<file path="src/rtl/alu32_if.sv">
// Operand/result bundle between an ALU client and alu32.
// The client drives operands and opcode; the ALU returns the registered result and flags.
interface alu32_if;
  logic [31:0] data1;
  logic [31:0] data2;
  logic [2:0]  ctrl;
  logic [31:0] out;
  logic        oCarry;
  logic        oZero;

  modport master (output data1, data2, ctrl, input  out, oCarry, oZero);
  modport slave  (input  data1, data2, ctrl, output out, oCarry, oZero);
endinterface

</file>
<file path="src/rtl/alu32.sv">
// 32-bit single-cycle ALU with registered result, carry/borrow and zero flags.
// Optional macro ALU32_EXT_OPS_EN enables SLL/SRL/SLTU on opcodes 101..111.
module alu32 (
  input  logic     clk,
  input  logic     rst,
  alu32_if.slave   bus
);

  typedef enum logic [2:0] {
    OP_ADD  = 3'b000,
    OP_SUB  = 3'b001,
    OP_AND  = 3'b010,
    OP_XOR  = 3'b011,
    OP_OR   = 3'b100,
    OP_SLL  = 3'b101,
    OP_SRL  = 3'b110,
    OP_SLTU = 3'b111
  } op_e;

  logic [31:0] out_q, out_d;
  logic        carry_q, carry_d;
  logic        zero_q, zero_d;
  logic [32:0] sum33, diff33;

  // 33-bit arithmetic so bit 32 is the carry (ADD) or the unsigned borrow (SUB).
  assign sum33  = {1'b0, bus.data1} + {1'b0, bus.data2};
  assign diff33 = {1'b0, bus.data1} - {1'b0, bus.data2};

  always_comb begin
    out_d   = 32'h0;
    carry_d = 1'b0;
    case (op_e'(bus.ctrl))
      OP_ADD: begin
        out_d   = sum33[31:0];
        carry_d = sum33[32];
      end
      OP_SUB: begin
        out_d   = diff33[31:0];
        carry_d = diff33[32];
      end
      OP_AND: out_d = bus.data1 & bus.data2;
      OP_XOR: out_d = bus.data1 ^ bus.data2;
      OP_OR:  out_d = bus.data1 | bus.data2;
`ifdef ALU32_EXT_OPS_EN
      OP_SLL:  out_d = bus.data1 << bus.data2[4:0];
      OP_SRL:  out_d = bus.data1 >> bus.data2[4:0];
      OP_SLTU: out_d = {31'h0, diff33[32]};
`else
      OP_SLL, OP_SRL, OP_SLTU: out_d = 32'h0;
`endif
      default: out_d = 32'h0;
    endcase
    zero_d = (out_d == 32'h0);
  end

  always_ff @(posedge clk or posedge rst) begin
    if (rst) begin
      out_q   <= 32'h0;
      carry_q <= 1'b0;
      zero_q  <= 1'b1;
    end else begin
      out_q   <= out_d;
      carry_q <= carry_d;
      zero_q  <= zero_d;
    end
  end

  assign bus.out    = out_q;
  assign bus.oCarry = carry_q;
  assign bus.oZero  = zero_q;

endmodule

</file>
<file path="src/flat_wrapper.sv">
// flat-port wrapper written by rule: the top's interface ports become plain ports
module alu32_flat 
  (clk, rst, bus_data1, bus_data2, bus_ctrl, bus_out, bus_oCarry, bus_oZero);
  alu32_if bus_i ();
  input  logic clk;
  input  logic rst;
  input wire logic [$bits(bus_i.data1)-1:0] bus_data1;
  input wire logic [$bits(bus_i.data2)-1:0] bus_data2;
  input wire logic [$bits(bus_i.ctrl)-1:0] bus_ctrl;
  output wire logic [$bits(bus_i.out)-1:0] bus_out;
  output wire logic [$bits(bus_i.oCarry)-1:0] bus_oCarry;
  output wire logic [$bits(bus_i.oZero)-1:0] bus_oZero;
  assign bus_i.data1 = bus_data1;
  assign bus_i.data2 = bus_data2;
  assign bus_i.ctrl = bus_ctrl;
  assign bus_out = bus_i.out;
  assign bus_oCarry = bus_i.oCarry;
  assign bus_oZero = bus_i.oZero;
  alu32 u_core (.clk(clk), .rst(rst), .bus(bus_i));
endmodule
</file>
<file path="config.mk">
export PLATFORM = ihp-sg13g2
export DESIGN_NAME = alu32_flat
export DESIGN_NICKNAME = d
export VERILOG_FILES = /design/src/rtl/alu32_if.sv /design/src/rtl/alu32.sv /design/src/flat_wrapper.sv
export SDC_FILE = /design/constraint.sdc
export NUM_CORES = 1
export LEC_CHECK = 0
export BUFFER_PORTS_ARGS = -buffer_cell sg13g2_buf_4
export CELL_PAD_IN_SITES_DETAIL_PLACEMENT = 0
export CELL_PAD_IN_SITES_GLOBAL_PLACEMENT = 1
export CORE_ASPECT_RATIO = 1.4
export CORE_MARGIN = 30
export CORE_UTILIZATION = 48
export CTS_CLUSTER_DIAMETER = 100
export CTS_CLUSTER_SIZE = 4
export DETAILED_ROUTE_END_ITERATION = 10
export GPL_TIMING_DRIVEN = 1
export PLACE_DENSITY = 0.95
export REMOVE_ABC_BUFFERS = 1
export SLEW_MARGIN = 20
export SYNTH_ARGS = -nofsm -noshare
export SYNTH_HDL_FRONTEND = slang
export SYNTH_SLANG_ARGS = --single-unit
export TNS_END_PERCENT = 20
</file>
<file path="constraint.sdc">
create_clock -name clk -period 6.7 [get_ports clk]
set_input_delay 1.675 -clock clk [delete_from_list [all_inputs] [get_ports clk]]
set_output_delay 1.675 -clock clk [all_outputs]
set_load 0.05 [all_outputs]
</file>
==> report_table.html <==
<table>
<tr><th>Metric</th><th>Value</th></tr>
<tr><th colspan="2">Run status</th></tr>
<tr><td>Status</td><td>complete, no violations</td></tr>
<tr><th colspan="2">CTS</th></tr>
<tr><td>Maximum count of clock buffers along a single path</td><td>2</td></tr>
<tr><td>H-tree Lvls</td><td>3</td></tr>
<tr><td>Clk slew on worst S/H paths</td><td>0.03 ns</td></tr>
<tr><td>CTS root buffer</td><td>sg13g2_buf_8</td></tr>
<tr><td>Sink Count</td><td>34</td></tr>
<tr><td>Post-CTS sizing</td><td>0</td></tr>
<tr><td>Post-cts hold buffer count</td><td>0</td></tr>
<tr><td>Postcts setup bufs</td><td>0</td></tr>
<tr><td>CTS tree</td><td>done</td></tr>
<tr><td>CTS Buf Count</td><td>9</td></tr>
<tr><th colspan="2">Yosys</th></tr>
<tr><td>Post-synthesis area per instance</td><td>10.82 um^2</td></tr>
<tr><td>Post-synthesis cell type with the largest combined area</td><td>sg13g2_dfrbpq_1</td></tr>
<tr><td>Synth top area share</td><td>14.83%</td></tr>
<tr><td>Dominant cells by area after synthesis</td><td>sg13g2_dfrbpq_1 (15%), sg13g2_o21ai_1 (10%), sg13g2_nor2_1 (6.5%)</td></tr>
<tr><td>Leading cell type by number of instances after synthesis</td><td>sg13g2_o21ai_1</td></tr>
<tr><td>Number of instances in the synthesized netlist</td><td>1038</td></tr>
<tr><td>Portion of the post-synthesis area used by sequential elements</td><td>~15%</td></tr>
<tr><td>Flops &amp; latches, synth</td><td>34</td></tr>
<tr><td>Number of warning messages in the yosys log</td><td>1</td></tr>
<tr><td>Most instantiated flip-flop cell in the synthesis netlist</td><td>sg13g2_dfrbpq_1</td></tr>
<tr><td>Leading post-synthesis cells by instance count</td><td>sg13g2_o21ai_1 (127), sg13g2_nor2_1 (100), sg13g2_buf_1 (87)</td></tr>
<tr><td>Syn Std Cell Area</td><td>around 11000 um^2</td></tr>
<tr><td>Count of unique library cells instantiated by Yosys</td><td>33</td></tr>
<tr><th colspan="2">Power and ir drop</th></tr>
<tr><td>P_int</td><td>0.5446 mW</td></tr>
<tr><td>Peak supply drop</td><td>around 1900 uV</td></tr>
<tr><td>Net Sw Frac</td><td>36.15%</td></tr>
<tr><td>Static Leak</td><td>675.7 nW</td></tr>
<tr><td>Areal power density over the cells</td><td>68.03 nW/um^2</td></tr>
<tr><td>Portion of total power attributed to combinational logic</td><td>43.7%</td></tr>
<tr><td>Reg power frac</td><td>36.4%</td></tr>
<tr><td>Switching power total</td><td>slightly above 0.3 mW</td></tr>
<tr><td>Proportion of power drawn by the clock network</td><td>19.9%</td></tr>
<tr><th colspan="2">Route</th></tr>
<tr><td>DRC violation count after routing</td><td>0</td></tr>
<tr><td>Average vias per placed instance</td><td>just over 7</td></tr>
<tr><td>Initial detailed-routing violation count</td><td>slightly above 800</td></tr>
<tr><td>Metal4 Wirelength</td><td>3892 um</td></tr>
<tr><td>Routed vias</td><td>8018</td></tr>
<tr><td>Routed wire per std cell</td><td>29.42 um</td></tr>
<tr><td>Routed length on Metal2</td><td>between 15000 and 20000 um</td></tr>
<tr><td>Antenna-violating nets left</td><td>0</td></tr>
<tr><td>Routed WL</td><td>32770 um</td></tr>
<tr><td>Wire length on Metal3</td><td>~12000 um</td></tr>
<tr><td>Count of TritonRoute iterations in the first routing pass</td><td>5</td></tr>
<tr><th colspan="2">Floorplanning</th></tr>
<tr><td>Tap cells</td><td>0</td></tr>
<tr><td>Die width</td><td>between 150 and 200 um</td></tr>
<tr><td>Floorplan row count</td><td>47</td></tr>
<tr><td>Initial Utilization</td><td>49.13%</td></tr>
<tr><td>Boundary Pins</td><td>103</td></tr>
<tr><td>Die footprint</td><td>45610 um^2</td></tr>
<tr><td>Placeable Area</td><td>22850 um^2</td></tr>
<tr><td>Height of the chip</td><td>241.0 um</td></tr>
<tr><th colspan="2">GRT</th></tr>
<tr><td>Residual overflow from global routing</td><td>0</td></tr>
<tr><td>First-pass GRT wire length</td><td>between 40000 and 50000 um</td></tr>
<tr><td>Largest net degree at the start of global routing</td><td>9</td></tr>
<tr><td>Global router's overall resource usage</td><td>9.393%</td></tr>
<tr><td>Antenna violations before repair</td><td>0</td></tr>
<tr><td>Number of global-route vias before repair</td><td>7206</td></tr>
<tr><th colspan="2">Flow run</th></tr>
<tr><td>Max Cap Violations</td><td>0</td></tr>
<tr><th colspan="2">Place</th></tr>
<tr><td>Cell count after placement</td><td>around 1100</td></tr>
<tr><td>Number of input and output port buffers inserted</td><td>102</td></tr>
<tr><td>Final HPWL DP</td><td>27000 um</td></tr>
<tr><td>Cell area reported after detailed placement</td><td>12310 um^2</td></tr>
<tr><td>RePlAce Congestion</td><td>0.5473</td></tr>
<tr><th colspan="2">Critical path</th></tr>
<tr><td>CP startpoint kind</td><td>input port</td></tr>
<tr><td>Crit path kind</td><td>in -&gt; reg</td></tr>
<tr><td>Required time of the worst setup path</td><td>6.75 ns</td></tr>
<tr><td>CP bufs+invs</td><td>2</td></tr>
<tr><td>Max FO, Critical Path</td><td>8</td></tr>
<tr><td>Worst path cell trace</td><td>buf_4 -&gt; nand2b_2 -&gt; a221oi_1 -&gt; a22oi_1 -&gt; a22oi_1 -&gt; buf_1 -&gt; a221oi_1 -&gt; o21ai_1 -&gt; nand4_1 -&gt; o21ai_1 -&gt; nand3_1 -&gt; nand3_1 -&gt; a21oi_1 -&gt; or3_1 -&gt; or4_1</td></tr>
<tr><td>CP delay by family, top</td><td>compound AO/OA/AOI/OAI gates</td></tr>
<tr><td>Crit path capture type</td><td>flip-flop</td></tr>
<tr><td>Arrival time reported for the critical path endpoint</td><td>4.52 ns</td></tr>
<tr><td>Cell type of the slowest stage on the worst timing path</td><td>sg13g2_nand4_1</td></tr>
<tr><td>Maximum cell stage delay along the critical path</td><td>0.31 ns</td></tr>
<tr><th colspan="2">Cells and area</th></tr>
<tr><td>Fraction of layout instances using a drive strength above 1</td><td>10.41%</td></tr>
<tr><td>Total inserted antenna cells</td><td>0</td></tr>
<tr><td>Summed area of non-filler cells in the final layout</td><td>12550 um^2</td></tr>
<tr><td>Net count reported at finish</td><td>1179</td></tr>
<tr><td>Fin cells</td><td>1114</td></tr>
<tr><td>Post-layout utilization of the core</td><td>54.93%</td></tr>
<tr><td>Synth-to-layout area growth</td><td>11.79%</td></tr>
<tr><th colspan="2">Timing</th></tr>
<tr><td>Measured slew at the worst slew-check pin</td><td>between 0.5 and 0.6 ns</td></tr>
<tr><td>Worst max-slew margin expressed relative to the limit</td><td>77.39%</td></tr>
<tr><td>Tmin final</td><td>4.468 ns</td></tr>
<tr><td>Unrepaired setup endpoints after global routing</td><td>no</td></tr>
<tr><td>Final Max Slew Viols</td><td>0</td></tr>
<tr><td>Total Negative Setup Slacks</td><td>0 ns</td></tr>
<tr><td>Maximum clock frequency</td><td>~220 MHz</td></tr>
<tr><td>Hold Slack</td><td>between 1.5 and 2 ns</td></tr>
<tr><td>Final clock period utilization by the worst path</td><td>66.69%</td></tr>
<tr><td>Setup Viol. Count Final</td><td>0</td></tr>
<tr><td>Final Hold Violating Endpoints</td><td>0</td></tr>
<tr><td>Number of max-fanout violations in the final report</td><td>0</td></tr>
<tr><th colspan="2">Worst hold path</th></tr>
<tr><td>Path type of the worst min-delay path</td><td>in -&gt; reg</td></tr>
</table>
[final cells by class]
class | count | area, um^2
fill | 1487 | 10300
multi-input combinational | 834 | 8328
sequential | 34 | 1666
timing repair buffer | 174 | 2003
clock buffer | 9 | 212.3
clock inverter | 6 | 32.66
inverter | 57 | 312.1
[final timing paths]
check | cells past startpoint | slack (ns) | endpoint | from
min | 3 | 1.73 | u_core.bus.oCarry | bus_data2[31]
min in group asynchronous | 2 | 1.80 | u_core.bus.out[16] | rst
max | 15 | 2.23 | u_core.bus.oZero | bus_data1[0]
max in group asynchronous | 5 | 4.05 | u_core.bus.out[6] | rst
[power groups by stage]
stage / logic, mW / clock network, mW / registers [mW]
final: 0.373 / 0.170 / 0.311
after global routing: 0.404 / 0.182 / 0.312
after CTS: 0.370 / 0.172 / 0.311
after detailed placement: 0.369 / 0 / 0.313
after global placement: 0.366 / 0 / 0.313
after floorplan: 0.175 / 0 / 0.356
[cell usage in the layout (no fill, tap or decap), types with 10 or more instances in the layout]
cell type        count
sg13g2_a21o_1       33
sg13g2_a21oi_1      79
sg13g2_a221oi_1     46
sg13g2_a22oi_1      35
sg13g2_and2_1       37
sg13g2_buf_1        72
sg13g2_buf_4       102
sg13g2_dfrbpq_1     34
sg13g2_inv_1        62
sg13g2_nand2_1      74
sg13g2_nand2b_1     36
sg13g2_nand3_1      42
sg13g2_nand4_1      17
sg13g2_nor2_1      100
sg13g2_nor2b_1      20
sg13g2_nor3_1       34
sg13g2_nor4_1       19
sg13g2_o21ai_1     127
sg13g2_or2_1        26
sg13g2_or3_1        17
sg13g2_or4_1        10
sg13g2_xnor2_1      28
sg13g2_xor2_1       24
[logic make-up after synthesis]
group | count (synthesis) | synth area share (%)
AO/OA/AOI/OAI | 320 | 29.71
XOR/XNOR | 52 | 6.722
AND/OR/NAND/NOR | 455 | 36.60
buffers and inverters | 170 | 11.00
multiplexers | 7 | 1.131
flip-flops | 34 | 14.83
[state kept, by name, summed over array words and instances (netlist names)]
| signal | count |
|---|---|
| u_core.bus.out | 32 |
| u_core.bus.oCarry | 1 |
| u_core.bus.oZero | 1 |
[through the flow]
step                setup slack [ns]  power [mW]
floorplan                      2.664      0.5309
global placement               2.165      0.6795
detailed placement             2.121      0.6819
CTS                            2.306      0.8532
global route                   1.944      0.8982
finish                         2.232      0.8540
[per-layer routing]
layer / up-vias / global-route usage [%] / part of all wire (%)
Metal1: 3821 / - / -
Metal2: 3688 / 25.66 / 50
Metal3: 492 / 12.38 / 38
Metal4: 17 / 1.202 / 12
Metal5: - / 0 / 0.29
Note: power is estimated with default switching activity, not from simulation.
